## src/rtl/spiker_adapter_pkg.sv

```systemverilog
// rtl/spiker_adapter_pkg.sv - shared types and sizing helpers for the spiker adapter
package spiker_adapter_pkg;

    typedef enum logic [1:0] {
        IDLE,
        COLLECT,
        WRITE,
        DONE
    } packer_state_e;

    function automatic int clog2_min1(input int value);
        return (value <= 1) ? 1 : $clog2(value);
    endfunction

    function automatic int n_words(input int n_spikes, input int width);
        return (n_spikes + width - 1) / width;
    endfunction

    function automatic int bpw(input int width, input int in_w);
        return width / in_w;
    endfunction

    function automatic int n_beats(input int n_spikes, input int in_w);
        return (n_spikes + in_w - 1) / in_w;
    endfunction

    // Register-array index width; a single-word frame still needs one bit.
    function automatic int idx_w(input int n_spikes, input int width);
        return clog2_min1(n_words(n_spikes, width));
    endfunction

    function automatic int cnt_w(input int n_spikes);
        return $clog2(n_spikes + 1);
    endfunction

endpackage

```

## src/rtl/spiker_popcount.sv

```systemverilog
// rtl/spiker_popcount.sv - combinational population count of one spike beat
module spiker_popcount #(
    parameter int W = 8,
    localparam int CW = $clog2(W + 1)
) (
    input  logic [W-1:0]  bits,
    output logic [CW-1:0] count
);

    always_comb begin
        count = '0;
        for (int i = 0; i < W; i++) begin
            count = count + CW'(bits[i]);
        end
    end

endmodule

```

## src/rtl/spiker_result_packer.sv

```systemverilog
// rtl/spiker_result_packer.sv - packs the core's spike stream into result register words
module spiker_result_packer
    import spiker_adapter_pkg::*;
#(
    parameter int WIDTH    = 32,
    parameter int N_SPIKES = 784,
    parameter int IN_W     = 8,
    localparam int IDX_W   = idx_w(N_SPIKES, WIDTH),
    localparam int CNT_W   = cnt_w(N_SPIKES)
) (
    input  logic             clk_i,
    input  logic             rst_ni,
    input  logic             test_mode_i,
    input  logic             start_i,
    input  logic             abort_i,
    input  logic             spike_valid_i,
    input  logic [IN_W-1:0]  spike_i,
    output logic             spike_ready_o,
    output logic [WIDTH-1:0] result_d_o,
    output logic [IDX_W-1:0] result_idx_o,
    output logic             result_de_o,
    output logic             busy_o,
    output logic             done_o,
    output logic [CNT_W-1:0] spike_count_o
);

    localparam int N_WORDS = n_words(N_SPIKES, WIDTH);
    localparam int BPW     = bpw(WIDTH, IN_W);
    localparam int N_BEATS = n_beats(N_SPIKES, IN_W);
    localparam int BIW_W   = clog2_min1(BPW);
    localparam int BT_W    = clog2_min1(N_BEATS);
    localparam int PCW     = $clog2(IN_W + 1);

    if ((IN_W < 1) || (IN_W > WIDTH) || ((WIDTH % IN_W) != 0)) begin : g_param_check
        $error("spiker_result_packer: IN_W must be in 1..WIDTH and divide WIDTH");
    end

    packer_state_e     state_q, state_d;
    logic [WIDTH-1:0]  word_buf_q;
    logic [WIDTH-1:0]  word_buf_ins;
    logic [BIW_W-1:0]  biw_q;
    logic [BT_W-1:0]   bt_q;
    logic [IDX_W-1:0]  word_q;
    logic [CNT_W-1:0]  count_q;
    logic [WIDTH-1:0]  d_q;
    logic [IDX_W-1:0]  idx_q;
    logic [IN_W-1:0]   masked;
    logic [PCW-1:0]    pop;
    logic [CNT_W:0]    sum;
    logic              take;
    logic              closing;
    logic              last_word;
    logic              unused_test_mode;

    assign unused_test_mode = test_mode_i;

    // Spikes past the end of the frame never reach the buffer or the count.
    always_comb begin
        masked = spike_i;
        for (int i = 0; i < IN_W; i++) begin
            if (int'(bt_q) * IN_W + i >= N_SPIKES) begin
                masked[i] = 1'b0;
            end
        end
    end

    spiker_popcount #(.W(IN_W)) u_popcount (
        .bits  (masked),
        .count (pop)
    );

    always_comb begin
        word_buf_ins = word_buf_q;
        word_buf_ins[int'(biw_q) * IN_W +: IN_W] = masked;
    end

    // Abort wins over a same-cycle accept, so the beat is neither buffered nor counted.
    assign take      = (state_q == COLLECT) && spike_valid_i && !abort_i;
    assign closing   = (biw_q == BIW_W'(BPW - 1)) || (bt_q == BT_W'(N_BEATS - 1));
    assign last_word = (word_q == IDX_W'(N_WORDS - 1));
    assign sum       = {1'b0, count_q} + (CNT_W + 1)'(pop);

    always_comb begin
        state_d = state_q;
        if (abort_i) begin
            state_d = IDLE;
        end else begin
            case (state_q)
                IDLE, DONE: if (start_i) state_d = COLLECT;
                COLLECT:    if (take && closing) state_d = WRITE;
                WRITE:      state_d = last_word ? DONE : COLLECT;
                default:    state_d = IDLE;
            endcase
        end
    end

    always_ff @(posedge clk_i or negedge rst_ni) begin
        if (!rst_ni) begin
            state_q <= IDLE;
        end else begin
            state_q <= state_d;
        end
    end

    always_ff @(posedge clk_i or negedge rst_ni) begin
        if (!rst_ni) begin
            word_buf_q <= '0;
            biw_q      <= '0;
            bt_q       <= '0;
            word_q     <= '0;
            count_q    <= '0;
            d_q        <= '0;
            idx_q      <= '0;
        end else if (!abort_i) begin
            case (state_q)
                IDLE, DONE: begin
                    if (start_i) begin
                        word_buf_q <= '0;
                        biw_q      <= '0;
                        bt_q       <= '0;
                        word_q     <= '0;
                        count_q    <= '0;
                    end
                end
                COLLECT: begin
                    if (take) begin
                        word_buf_q <= word_buf_ins;
                        biw_q      <= closing ? '0 : biw_q + BIW_W'(1);
                        bt_q       <= bt_q + BT_W'(1);
                        if (sum > (CNT_W + 1)'(N_SPIKES)) begin
                            count_q <= CNT_W'(N_SPIKES);
                        end else begin
                            count_q <= sum[CNT_W-1:0];
                        end
                        // Result registers load here so the word is stable for the strobe and after it.
                        if (closing) begin
                            d_q   <= word_buf_ins;
                            idx_q <= word_q;
                        end
                    end
                end
                WRITE: begin
                    if (!last_word) begin
                        word_q     <= word_q + IDX_W'(1);
                        word_buf_q <= '0;
                    end
                end
                default: ;
            endcase
        end
    end

    assign spike_ready_o = (state_q == COLLECT);
    assign result_de_o   = (state_q == WRITE);
    assign busy_o        = (state_q == COLLECT) || (state_q == WRITE);
    assign done_o        = (state_q == DONE);
    assign result_d_o    = d_q;
    assign result_idx_o  = idx_q;
    assign spike_count_o = count_q;

endmodule

```

## config.mk

```make
export PLATFORM = asap7
export DESIGN_NAME = spiker_result_packer
export DESIGN_NICKNAME = d
export VERILOG_FILES = /design/src/rtl/spiker_adapter_pkg.sv /design/src/rtl/spiker_popcount.sv /design/src/rtl/spiker_result_packer.sv
export SDC_FILE = /design/constraint.sdc
export NUM_CORES = 1
export LEC_CHECK = 0
export ABC_AREA = 1
export BUFFER_PORTS_ARGS = -buffer_cell BUFx4_ASAP7_75t_R
export CAP_MARGIN = 20
export CORE_AREA = 1 1 13.2 13.4
export CORNER = TC
export DETAILED_ROUTE_END_ITERATION = 16
export DIE_AREA = 0 0 14.2 14.4
export GPL_ROUTABILITY_DRIVEN = 0
export PLACE_DENSITY = 0.79
export SYNTH_ARGS = -nofsm -noshare
export SYNTH_HDL_FRONTEND = slang
export SYNTH_HIERARCHICAL = 1
export SYNTH_MINIMUM_KEEP_SIZE = 0
export SYNTH_SLANG_ARGS = --single-unit
```

## constraint.sdc

```tcl
# times in ps, capacitances in fF
create_clock -name clk_i -period 770 [get_ports clk_i]
set_clock_uncertainty 5 [all_clocks]
set_input_delay 77 -clock clk_i [delete_from_list [all_inputs] [get_ports clk_i]]
set_output_delay 77 -clock clk_i [all_outputs]
set_load 5 [all_outputs]
```

Word-level counts from Yosys, hierarchy flattened:

Index checks and enable logic that the tools add are counted.
W data, S select, Z words.

* reductions and logical operators: 15
* eq/ne operators: 11
* $add $sub $neg: 19
* magnitude comparators: 9
* bitwise gates (word level): 1
* multiplexer cells: 32
* shift-type cells: 2

Operators with widths (count)
* $mux W32: 3
* $pmux W32 S3: 1
* $ge A11 B10 Y1 const B: 7
* $add A10 B3 Y11 const B: 4
* $neg A5 Y33: 1
* $shift A8 B33 Y32 const A: 1
* $shiftx A8 B33 Y32: 1
* $bwmux W32: 1
* $mux W10: 3
* $add A4 B1 Y4: 6
* $add A10 B2 Y11 const B: 2
* $pmux W10 S2: 1
* $reduce_and A4 Y1: 4
* $mux W2: 7
* $mux W7: 2
* $pmux W7 S2: 1
* $add A10 B1 Y11 const B: 1
* $add A10 B4 Y11: 1
* $gt A11 B10 Y1 const B: 1
* $ge A10 B10 Y1 const B: 1
* $mux W5: 2
* $pmux W5 S2: 1
* $mux W1: 8
* $add A7 B1 Y7 const B: 1
* other kinds (21): 28

* bits of input ports: 14
* word-level logic and storage cells: 97
* output and inout port bits: 51
* register bits after elaboration: 95

Depth between registers and ports, before layout:

Gate-level depths: netlist (run 1).

* depth after elaboration: 15
* gate-level depth with buffers: 27
* depth with buffers taken out: 26

Modules after synthesis:

Netlist (run 1), hierarchy kept.

Modules (own cells, without submodules)
* spiker_result_packer: times used 1, area each 75.918 um^2, cells an instance 561
* spiker_popcount: times used 1, area each 2.406 um^2, cells an instance 24

Worst setup path before layout (run 1):

No wires, ideal clock.

* path type: reg-to-reg
* from: register bt_q[1]
* to: register count_q[0] (netlist: spike_count_o[0])
* clock period less this slack: 777.6 ps
* data arrival time: 747.5 ps
* setup slack: -7.6 ps
* setup time: 25.2 ps
* stages on the path, launching flop included: 24
* buffers on the path: 0
* cells stage by stage: DFFASRHQNx1 -> INVx1 -> OR3x1 -> AND3x1 -> INVx1 -> AND2x2 -> INVx1 -> FAx1 -> INVx1 -> FAx1 -> INVx1 -> FAx1 -> FAx1 -> XOR2x1 -> INVx1 -> FAx1 -> OAI21x1 -> AOI21x1 -> NAND3x2 -> XOR2x1 -> NAND3x1 -> AOI21x1 -> NAND2x2 -> OAI21x1

* longest elaborated chain between the ends: 15

Ends and longest elaborated chain
* start, declared: RTL line spiker_result_packer.sv:42 `logic [BT_W-1:0] bt_q;`
* start signal, assigned: RTL line spiker_result_packer.sv:129 `bt_q <= bt_q + BT_W'(1);`
* $add A10 B1 Y11: RTL line spiker_result_packer.sv:61 `if (int'(bt_q) * IN_W + i >= N_SPIKES) begin`
* $ge A11 B10 Y1: RTL line spiker_result_packer.sv:61
* $mux W1: RTL line spiker_result_packer.sv:61
* named net masked[1]: RTL line spiker_result_packer.sv:47 `logic [IN_W-1:0] masked;`
* $add A1 B1 Y2: RTL line spiker_popcount.sv:13 `count = count + CW'(bits[i]);`
* $add A4 B1 Y4 (6 in a row): RTL line spiker_popcount.sv:13
* named net pop[1]: RTL line spiker_result_packer.sv:48 `logic [PCW-1:0] pop;`
* $add A10 B4 Y11: RTL line spiker_result_packer.sv:81 `assign sum = {1'b0, count_q} + (CNT_W + 1)'(pop);`
* $gt A11 B10 Y1: RTL line spiker_result_packer.sv:130 `if (sum > (CNT_W + 1)'(N_SPIKES)) begin`
* $mux W10: RTL line spiker_result_packer.sv:130
* $mux W10: RTL line spiker_result_packer.sv:126 `if (take) begin`
* $pmux W10 S2: RTL line spiker_result_packer.sv:115 `case (state_q)`
* end signal, assigned: RTL line spiker_result_packer.sv:131 `count_q <= CNT_W'(N_SPIKES);`
* end signal, assigned: RTL line spiker_result_packer.sv:133 `count_q <= sum[CNT_W-1:0];`
* end, declared: RTL line spiker_result_packer.sv:44 `logic [CNT_W-1:0] count_q;`

The timed path passes the listed nets, and every way through them passes these cells. The select of a mux whose other input is x is not followed.
A chain may end at the register's enable or synchronous reset.

Worst setup path after layout (run 1):

* from: register bt_q[1]
* to: register count_q[6] (netlist: spike_count_o[6])

RTL lines (RTL line)
* $add A10 B2 Y11 (*): spiker_result_packer.sv:61
* $ge A11 B10 Y1 (*): spiker_result_packer.sv:61
* $mux W1 (*): spiker_result_packer.sv:61
* named net masked[3]: spiker_result_packer.sv:47
* $add A4 B1 Y4 (*) (5 in a row): spiker_popcount.sv:13
* named net pop[1]: spiker_result_packer.sv:48
* $add A10 B4 Y11 (*): spiker_result_packer.sv:81
* $gt A11 B10 Y1: spiker_result_packer.sv:130
* $mux W10 (*): spiker_result_packer.sv:130
* $mux W10 (*): spiker_result_packer.sv:126
* $pmux W10 S2 (*): spiker_result_packer.sv:115

Mark *: on every way through the listed nets, which the timed path passes. The rest lies on a longest branch. The select of a mux whose other input is x is not followed.

==> impl_metrics.tcl, run 1 <==
set metrics [dict create \
    clock_tree.buffer_depth 2 \
    path_max_fanout 7 \
    worst_ir_drop_vdd_v 0.00159 \
    clock_tree.root_cell "BUFx4" \
    synth.yosys.seq_area_share_pct 46.0 \
    postLayoutCoreUtil_pct 62.7 \
    route.detailed.vias_per_inst 6.51 \
    synth.cell_area_um2 78.3 \
    cts_hold_buffers 0 \
    maxCapViolations 0 \
    power.density_nw_per_um2 5750 \
    yosys.area_share.adder_pct 1.30 \
    worst_min_delay_path_class "in2async" \
    grt.overflow.total 0 \
    insertion_delay_ps 66 \
    ctsHtreeMaxLevel 3 \
    rr_endpoint "spike_count_o[6]$_DFFE_PN0P_" \
    design.die.area_um2 204 \
    io_buffers 63 \
    grt_pass1_vias 5218 \
    ys_types 40 \
    core_um2 148 \
    layout_common_cells "INVx1, DFFASRHQNx1, TIEHIx1" \
    grt_pass1_wl_um 2390 \
    rr_worst_depth 24 \
    cts_sinks 95 \
    clock_tree_from_tritoncts "built" \
    die_width_um 14.2 \
    totalWireLength_um 1450 \
    final.setup.tns_ps 0 \
    m2_length_um 499 \
    fillcell_total 770 \
    timing.setup.critical_path_class "reg2reg" \
    numCtsBuffers 9 \
    ff_latch_area_um2 36.0 \
    fraction_of_the_mapped_netlist_area_in_compound_gates_pct 20.3 \
    timing.critical_path.arrival_ps 790 \
    wire_length_per_cell_um 1.73 \
    r2r_slack_ps 34 \
    drcViolationCount 0 \
    initial_utilization_pct 53.1 \
    number_of_warnings_issued_by_yosys 33 \
    m4RoutedLength_um 159 \
    grt_max_degree 96 \
    synth-xor-area-share_pct 2.08 \
    finalHoldViolations 0 \
    std_cell_rows 45 \
    place_hpwl_um 1010 \
    run_status "complete, no violations" \
    rr_startpoint "bt_q[1]$_DFFE_PN0P_" \
    chipHeight_um 14.4 \
    fmax_ghz 1.36 \
    multi_input_area_um2 34.4 \
    final_layout_size_suffix_gt1_share_pct 24.7 \
    grt_usage_pct 8.94 \
    cp_required_ps 824 \
    diodes 0 \
    largest_family_of_logic_cells_by_synthesized_area "compound AO/OA/AOI/OAI gates" \
    crit_path_capture_type "register" \
    finalCriticalPeriod_ps 736 \
    route.vias.total 5461 \
    dr_wl_m3_um 761 \
    clkSlewWorstSetupHoldPaths_ps 27 \
    design.final.nets 764 \
    dr.first_iter.drc_count 104 \
    synthCells 585 \
    timing.hold.ws_ps 32.6 \
    final.period_utilization_pct 95.6 \
    boundaryPins 65 \
    synthesis.area_per_instance_um2 0.134 \
    simple_logic_cell_fraction_of_the_synthesized_area_pct 20.3 \
    most_common_cell_after_layout_fill_and_taps_aside "INVx1" \
    grt_setup_unrepaired "no" \
    worst_setup_path_startpoint "bt_q[1]$_DFFE_PN0P_" \
    critical_path.startpoint_type "register" \
    slew_headroom_pct 14.5 \
    cellLeakagePower_uw 0.0720 \
    post_synthesis_to_final_layout_area_growth_pct 18.2 \
    detailedRoute.firstPassIterationCount 4 \
    timing.critical_path.to "spike_count_o[6]$_DFFE_PN0P_" \
    route.antenna.remaining_nets 0 \
    finalMaxSlewViolations 0 \
    setup_viol_count_final 0 \
    tightest_slew_ps 274 \
    synth.ff_latch_count 95 \
]
what timing repair did:
item,4_1_cts,5_1_grt
setup buffers,1,5
pin swaps,1,11
endpoints found under the setup margin,8,9
resized for setup,0,3
routing by layer:
| layer | GRT usage, % | part of all wire [%] | up-vias |
|---|---|---|---|
| M7 | 0 | 0 | - |
| M6 | 0 | 0 | 0 |
| M5 | 2.28 | 1.9 | 0 |
| M4 | 2.75 | 11 | 41 |
| M3 | 18.9 | 53 | 344 |
| M2 | 19.6 | 34 | 2997 |
| M1 | - | - | 2079 |
cell type report:
cell class | count | share of cell area [%]
Clock buffer | 13 | 1.67
Tie cell | 95 | 4.49
Inverter | 128 | 6.29
Tap cell | 90 | 2.84
Multi-Input combinational cell | 337 | 37.2
Clock inverter | 2 | 0.173
Sequential cell | 95 | 38.9
Timing Repair Buffer | 79 | 8.46
critical path, stage by stage, from the launching register on:
cell and delay, ps:
DFFASRHQNx1 64, INVx1 15, OR3x1 30, AND3x1 20, INVx2 13, AND2x2 23
INVx1 13, FAx1 62, INVx1 19, FAx1 52, INVx1 18, FAx1 32
FAx1 51, BUFx3 29, XOR2x2 35, INVx1 12, FAx1 33, OAI21x1 22
AOI21x1 32, NAND3x2 24, XOR2x1 36, NAND3x1 25, AOI21x1 16, NAND2x2 30
OAI21x1 15
cell usage after synthesis:
library cell,number,area share (%)
INVx1,119,6.6
DFFASRHQNx1,95,46
AO21x1,81,9.0
NOR2x1,55,6.1
AND2x2,47,5.2
AO32x1,34,5.1
NAND2x1,26,2.9
OAI21x1,23,3.4
BUFx2,20,1.9
AND3x1,10,1.1
INVx2,7,0.52
NAND2x2,6,1.1
AOI21x1,5,0.74
FAx1,5,1.3
OA21x2,5,0.65
XOR2x2,5,1.0
AOI22x1,4,0.74
NOR2x2,4,0.74
OR2x2,4,0.45
OR3x1,4,0.45
XNOR2x2,3,0.61
AND5x1,2,0.30
AOI211x1,2,0.45
NAND3x1,2,0.41
XOR2x1,2,0.45
AND3x2,1,0.13
AND3x4,1,0.26
BUFx12f,1,0.34
BUFx3,1,0.11
BUFx4f,1,0.15
BUFx6f,1,0.19
INVx3,1,0.093
INVx4,1,0.11
NAND3x2,1,0.37
NOR3x1,1,0.20
OAI22x1,1,0.19
OR3x2,1,0.13
OR4x1,1,0.13
OR5x1,1,0.15
TIEHIx1,1,0.056
kinds of logic (layout without fill, tap and decap cells):
family / count (synthesis) / in the layout
other: 1 / 95
xor gates and xnor gates: 10 / 10
DFF: 95 / 95
buffers and inverters: 152 / 222
AOI/OAI and AO/OA: 155 / 155
adders and majority gates: 5 / 5
and+or+nand+nor: 167 / 167
state kept, by name, indices dropped and copies added (netlist names):
name           cells
word_q             5
state_q            2
result_d_o        32
word_buf_q        32
bt_q               7
spike_count_o     10
biw_q              2
result_idx_o       5
how the worst min path moves through the flow:
stage / start / to / slack, ps / cells past startpoint
after floorplan: rst_ni / biw_q[0]$_DFFE_PN0P_ / 51 / 0
after global placement: word_q[1]$_DFFE_PN0P_ / word_q[1]$_DFFE_PN0P_ / 60 / 1
after detailed placement: word_q[1]$_DFFE_PN0P_ / word_q[1]$_DFFE_PN0P_ / 61 / 1
after CTS: abort_i / state_q[0]$_DFFE_PN0P_ / 41 / 3
after global routing: abort_i / state_q[0]$_DFFE_PN0P_ / 38 / 3
final: rst_ni / result_d_o[9]$_DFFE_PN0P_ / 33 / 1
per-stage QoR:
stage	instance area (um^2)	worst slack [ps]	power, uW	std cells
3_5_place_dp	90.3	-15.9	448	818
3_3_place_gp	90.3	0.649	444	818
5_1_grt	92.6	1.83	552	839
6_report	92.6	33.5	532	839
2_1_floorplan	82.4	5.12	399	679
4_1_cts	92.1	13.6	532	834
where the power goes:
group | switching (uW) | internal (uW)
combinational | 169 | 113
clock | 46.5 | 37.6
sequential | 22.2 | 143
Note: power is estimated with default switching activity, not from simulation.
==> inputs of run 2 (changes only) <==
--- a/config.mk
+++ b/config.mk
@@ -5,15 +5,14 @@
 export SDC_FILE = /design/constraint.sdc
 export NUM_CORES = 1
 export LEC_CHECK = 0
-export ABC_AREA = 1
 export BUFFER_PORTS_ARGS = -buffer_cell BUFx4_ASAP7_75t_R
 export CAP_MARGIN = 20
-export CORE_AREA = 1 1 13.2 13.4
+export CORE_AREA = 1 1 13.1 13.3
 export CORNER = TC
 export DETAILED_ROUTE_END_ITERATION = 16
-export DIE_AREA = 0 0 14.2 14.4
+export DIE_AREA = 0 0 14.1 14.3
 export GPL_ROUTABILITY_DRIVEN = 0
-export PLACE_DENSITY = 0.79
+export PLACE_DENSITY = 0.78
 export SYNTH_ARGS = -nofsm -noshare
 export SYNTH_HDL_FRONTEND = slang
 export SYNTH_HIERARCHICAL = 1
==> run 2 against run 1 <==
Combinational power is 18% lower. Largest power group unchanged. Cell area shrank 0.50%. Setup slack worse by 15 ps.
==> impl_metrics.tcl, run 2 <==
set metrics [dict create \
    run_status "complete, no violations" \
    synth.ff_latch_count 95 \
    critical_path.startpoint_type "register" \
    tightest_slew_ps 241 \
    cellLeakagePower_uw 0.0700 \
    place_hpwl_um 1040 \
    number_of_warnings_issued_by_yosys 33 \
    dpl_cell_area_um2 89.2 \
    design.die.area_um2 202 \
    m2_length_um 528 \
    cts_sinks 95 \
    core_um2 146 \
    dr.first_iter.drc_count 198 \
    cell_types_occupying_the_most_area_after_synthesis "DFFASRHQNx1, NAND2x1, AOI21x1" \
    synthCells 523 \
    async_reset_ff_share_pct 100 \
    finalMaxSlewViolations 0 \
    grt.overflow.total 0 \
    boundaryPins 65 \
    chipHeight_um 14.3 \
    totalWireLength_um 1470 \
    synth_flop_cell "DFFASRHQNx1" \
    synthesis.area_per_instance_um2 0.147 \
    crit_path_capture_type "register" \
    cell_family_with_most_cp_delay "adder cells" \
    critical-path-max-stage-delay_ps 66 \
    m4RoutedLength_um 136 \
    clock_tree.buffer_depth 2 \
    fillcell_total 767 \
    clkSlewWorstSetupHoldPaths_ps 29 \
    route.antenna.remaining_nets 0 \
    clock_tree.root_cell "BUFx4" \
    grt_usage_pct 9.23 \
    timing.critical_path.arrival_ps 796 \
    critical-path-top-cell-by-count "FAx1" \
    diodes 0 \
    maxCapViolations 0 \
    fmax_ghz 1.33 \
    initial_utilization_pct 52.4 \
    cp_slowest_cell "DFFASRHQNx1" \
    dr_wl_m3_um 769 \
    wire_length_per_cell_um 1.86 \
    layout_common_cells "DFFASRHQNx1, TIEHIx1, INVx1" \
    insertion_delay_ps 67 \
    cts_hold_buffers 0 \
    worst_min_delay_path_class "in2reg" \
    grt_pass1_wl_um 2430 \
    io_buffers 63 \
    timing.setup.critical_path_class "reg2reg" \
    fin_area_um2 92.1 \
    numCtsBuffers 9 \
    path_max_fanout 5 \
    finalCriticalPeriod_ps 751 \
    synth.cell_area_um2 76.7 \
    std_cell_rows 45 \
    synth.yosys.seq_area_share_pct 46.9 \
    grt_setup_unrepaired "yes" \
    grt_max_degree 96 \
    route.detailed.vias_per_inst 6.81 \
    detailedRoute.firstPassIterationCount 5 \
    final_layout_size_suffix_gt1_share_pct 31.2 \
    slew_headroom_pct 24.7 \
    grt_pass1_vias 5098 \
    fraction_of_post_synthesis_cell_area_in_the_top_cell_type_by_area_pct 46.9 \
    post_synthesis_to_final_layout_area_growth_pct 20.0 \
    cp_required_ps 815 \
    setup_viol_count_final 0 \
    power.density_nw_per_um2 5370 \
    cp.buffers_inverters 5 \
    final.setup.tns_ps 0 \
    drcViolationCount 0 \
    synth_most_common_cell "DFFASRHQNx1" \
    die_width_um 14.1 \
    design.final.nets 715 \
    netlist.top_cell.by_area "DFFASRHQNx1" \
    route.vias.total 5386 \
    finalHoldViolations 0 \
    ctsHtreeMaxLevel 3 \
    synth_commonest_cells "DFFASRHQNx1, INVx1, NAND2x1" \
    worst_ir_drop_vdd_v 0.00120 \
    path_cells "AND4x1 -> OR3x2 -> NAND2x2 -> INVx2 -> INVx2 -> FAx1 -> INVx1 -> FAx1 -> INVx1 -> FAx1 -> FAx1 -> XNOR2x2 -> INVx2 -> FAx1 -> XOR2x2 -> AND2x4 -> OR4x1 -> OA31x2 -> OAI21x1 -> OA21x2 -> AO32x1" \
    ys_types 43 \
    final.period_utilization_pct 97.5 \
    clock_tree_from_tritoncts "built" \
]
run 2: logic make-up after synthesis:
group	after synthesis	synth area share, %
compound gates	157	24.8
xor+xnor	12	2.51
fa+ha+maj	5	1.33
buf+inv	123	8.91
flops	95	46.9
other cells	1	0.0570
simple gates	130	15.5
run 2: layout make-up:
class                   instances  area, um^2  area share [%]
clock inverters                 6       0.525           0.570
tie cells                      95        4.16            4.51
well taps                      90        2.62            2.85
multi-input cells             304        34.1            37.0
flip-flops and latches         95        36.0            39.1
clock buffers                  10        1.12            1.22
repair buffers                 91        8.88            9.64
inverters                     100        4.68            5.08
run 2: worst min-delay path: stages:
cell and delay (ps):
BUFx4 22, INVx1 7, AO32x1 23
run 2: stage by stage:
step / power, uW / setup WS (ps) / util (%) / instances / hold slack [ps]
after CTS: 490 / 2.83 / 62.2 / 781 / 37.7
after global routing: 512 / -5.20 / 62.9 / 791 / 35.5
after floorplan: 350 / 0.842 / - / 617 / 49.7
after detailed placement: 409 / -6.18 / 61.0 / 764 / 51.3
final: 495 / 18.9 / 62.9 / 791 / 39.5
after global placement: 405 / 10.7 / 61.0 / 764 / 51.0
run 2: worst paths after layout:
check                                           start                      endpoint  slack [ps]  cells after the start
max                               bt_q[1]$_DFFE_PN0P_  spike_count_o[6]$_DFFE_PN0P_          19                     21
min                                           start_i        state_q[1]$_DFFE_PN0P_          40                      3
max reg2reg                       bt_q[1]$_DFFE_PN0P_  spike_count_o[6]$_DFFE_PN0P_          19                     21
min reg2reg                word_buf_q[13]$_DFFE_PN0P_    word_buf_q[13]$_DFFE_PN0P_          50                      1
max in group asynchronous                      rst_ni        state_q[1]$_DFFE_PN0P_         657                      1
min in group asynchronous                      rst_ni    result_d_o[29]$_DFFE_PN0P_          41                      1
run 2: repair_timing:
| item | in CTS | in global routing |
|---|---|---|
| pin swaps | 2 | 15 |
| setup endpoints to repair | 7 | 10 |
| cloned | 0 | 0 |
| gates resized for setup | 1 | 7 |
| setup buffers | 1 | 10 |
run 2: layer usage:
metal | global-route usage, % | share of wire (%)
M7 | 0 | 0
M3 | 18.8 | 52
M5 | 2.57 | 2.3
M4 | 2.46 | 9.3
M2 | 21.2 | 36
M6 | 0 | 0
run 2: power by group:
part           switching, uW  leakage, uW  internal [uW]
registers               26.3       0.0156            156
logic                    133       0.0524           97.1
clock network           52.3      0.00200           30.6
==> inputs of run 3 (changes only) <==
--- a/config.mk
+++ b/config.mk
@@ -7,12 +7,12 @@
 export LEC_CHECK = 0
 export BUFFER_PORTS_ARGS = -buffer_cell BUFx4_ASAP7_75t_R
 export CAP_MARGIN = 20
-export CORE_AREA = 1 1 13.1 13.3
+export CORE_AREA = 1 1 16 16.2
 export CORNER = TC
 export DETAILED_ROUTE_END_ITERATION = 16
-export DIE_AREA = 0 0 14.1 14.3
+export DIE_AREA = 0 0 17 17.2
 export GPL_ROUTABILITY_DRIVEN = 0
-export PLACE_DENSITY = 0.78
+export PLACE_DENSITY = 0.56
 export SYNTH_ARGS = -nofsm -noshare
 export SYNTH_HDL_FRONTEND = slang
 export SYNTH_HIERARCHICAL = 1
==> run 3 against run 2 <==
Die area rose by 45%. Total power fell by 0.20%. Clock power fell by 2%. Cell area rose by 0.21%. Non-clock buffer count fell by 4. Maximum frequency rose by 1.5%. Critical path depth did not move. Sequential power barely moved. Global-route usage fell by 2.6 points. Clock-buffer cell count rose by 1. Final cell count rose by 2.1%. Largest power group unchanged.
==> impl_metrics.tcl, run 3 (synthesis results as in run 2) <==
set metrics [dict create \
    path_max_fanout 7 \
    critical-path-max-stage-delay_ps 66 \
    diodes 0 \
    cp_slowest_cell "DFFASRHQNx1" \
    power.density_nw_per_um2 5350 \
    m4RoutedLength_um 125 \
    comb_power_share_pct 46.8 \
    clkSlewWorstSetupHoldPaths_ps 29 \
    chipHeight_um 17.2 \
    finalMaxSlewViolations 0 \
    rr_worst_depth 21 \
    grt_max_degree 96 \
    fmax_ghz 1.35 \
    cp_required_ps 814 \
    postLayoutCoreUtil_pct 40.8 \
    rr_startpoint "bt_q[4]$_DFFE_PN0P_" \
    setup_viol_count_final 0 \
    dpl_cell_area_um2 89.9 \
    totalWireLength_um 1550 \
    pwr-share-clk_pct 16.4 \
    finalHoldViolations 0 \
    final.period_utilization_pct 96.1 \
    run_status "complete, no violations" \
    route.detailed.vias_per_inst 6.70 \
    critical-path-top-cell-by-count "FAx1" \
    seq_power_share_pct 36.8 \
    place_hpwl_um 1090 \
    numCtsBuffers 9 \
    design.final.nets 711 \
    core_um2 226 \
    cellLeakagePower_uw 0.0692 \
    slew_headroom_pct 19.8 \
    io_buffers 63 \
    timing.critical_path.arrival_ps 784 \
    grt_usage_pct 6.59 \
    initial_utilization_pct 33.9 \
    path_cells "AND4x1 -> OR3x2 -> BUFx3 -> NAND2x1 -> INVx2 -> INVx1 -> FAx1 -> INVx1 -> FAx1 -> FAx1 -> BUFx3 -> XNOR2x2 -> INVx2 -> FAx1 -> XOR2x2 -> AND2x4 -> OR4x1 -> OA31x2 -> OAI21x1 -> OA21x2 -> AO32x1" \
    grt.overflow.total 0 \
    cts_sinks 95 \
    worst_ir_drop_vdd_v 0.00154 \
    clock_tree.root_cell "BUFx4" \
    post_synthesis_to_final_layout_area_growth_pct 20.3 \
    final_layout_size_suffix_gt1_share_pct 30.7 \
    grt_pass1_vias 4920 \
    ctsHtreeMaxLevel 3 \
    wire_length_per_cell_um 1.92 \
    finalCriticalPeriod_ps 740 \
    std_cell_rows 56 \
    intPower_uw 284 \
    rr_endpoint "spike_count_o[6]$_DFFE_PN0P_" \
    timing.setup.critical_path_class "reg2reg" \
    detailedRoute.firstPassIterationCount 2 \
    r2r_slack_ps 30 \
    boundaryPins 65 \
    dr_wl_m3_um 767 \
    grt_setup_unrepaired "yes" \
    route.antenna.remaining_nets 0 \
    insertion_delay_ps 67 \
    die_width_um 17 \
    crit_path_capture_type "register" \
    netSwitchingPower_uw 210 \
    critical_path.startpoint_type "register" \
    worst_min_delay_path_class "in2async" \
    fin_area_um2 92.3 \
    route.vias.total 5410 \
    m2_length_um 637 \
    dr.first_iter.drc_count 155 \
    tightest_slew_ps 257 \
    grt_pass1_wl_um 2500 \
    design.die.area_um2 292 \
    drcViolationCount 0 \
    clock_tree.buffer_depth 2 \
    power.share.switching_pct 42.5 \
    layout_common_cells "DFFASRHQNx1, TIEHIx1, INVx1" \
    clock_tree_from_tritoncts "built" \
    maxCapViolations 0 \
]
[run 3: changes by cell type in the layout (fill, tap and decap cells not counted)]
cell | previous run | this run
BUFx3 | 28 | 24
INVx3 | 5 | 2
BUFx10 | 1 | 0
BUFx2 | 0 | 1
BUFx8 | 0 | 1
INVx4 | 2 | 3
INVx5 | 0 | 1
INVx6 | 2 | 1
[run 3: layout make-up]
| type | count | area [um^2] |
|---|---|---|
| inverters | 100 | 4.68 |
| repair buffers | 87 | 8.53 |
| clock buffers | 11 | 1.17 |
| fillers | 1148 | 134 |
| multi-input cells | 304 | 34.1 |
| well taps | 112 | 3.27 |
| clock inverters | 4 | 0.379 |
| tie cells | 95 | 4.16 |
| flip-flops and latches | 95 | 36.0 |
[run 3: worst max-delay path by stage]
stage          slack [ps]           startpoint                      endpoint  depth (start not counted)
2_1_floorplan         0.8  bt_q[2]$_DFFE_PN0P_  spike_count_o[5]$_DFFE_PN0P_                         22
3_3_place_gp            5  bt_q[4]$_DFFE_PN0P_  spike_count_o[6]$_DFFE_PN0P_                         21
3_5_place_dp           -4  bt_q[4]$_DFFE_PN0P_  spike_count_o[6]$_DFFE_PN0P_                         21
4_1_cts               0.6  bt_q[4]$_DFFE_PN0P_  spike_count_o[6]$_DFFE_PN0P_                         22
5_1_grt                -4  bt_q[4]$_DFFE_PN0P_  spike_count_o[6]$_DFFE_PN0P_                         22
6_report               30  bt_q[4]$_DFFE_PN0P_  spike_count_o[6]$_DFFE_PN0P_                         21
[run 3: stage by stage]
step,setup slack [ps],setup TNS [ps],total power [uW],hold slack (ps),std cells
global route,-3.96,-11.4,513,37.0,808
global placement,4.94,0,411,51.3,787
finish,30.3,0,494,37.1,808
floorplan,0.842,0,350,49.7,617
CTS,0.591,0,493,37.4,803
detailed placement,-4.34,-6.68,413,51.6,787
[run 3: metal layers]
layer  up-vias  global-route usage (%)  part of all wire (%)
M4          37                    2.31                   8.0
M7           -                       0                     0
M3         259                    12.8                    49
M2        3112                    16.1                    41
M5           0                    1.18                   1.5
M1        2002                       -                     -
M6           0                       0                     0
[run 3: repair_timing]
action,4_1_cts,5_1_grt
setup buffers,1,5
pin swaps,1,16
endpoints found under the setup margin,7,10
hold buffers,0,0
cloned,0,0
resized for setup,0,8
[run 3: power by group through the flow]
stage                     clock (uW)  sequential (uW)  combinational, uW
after floorplan                    0              179                171
after global placement             0              185                226
after detailed placement           0              186                227
after CTS                       83.2              182                228
after global routing            87.2              184                242
final                           81.2              181                231
[run 3: worst max-delay path: cells and delay by family (launching register included)]
kind / cells / cell delay (ps)
AOI/OAI and AO/OA: 4 / 105
and+or+nand+nor: 5 / 163
xor gates and xnor gates: 2 / 79
adders and majority gates: 4 / 158
buffers and inverters: 6 / 139
DFF: 1 / 66
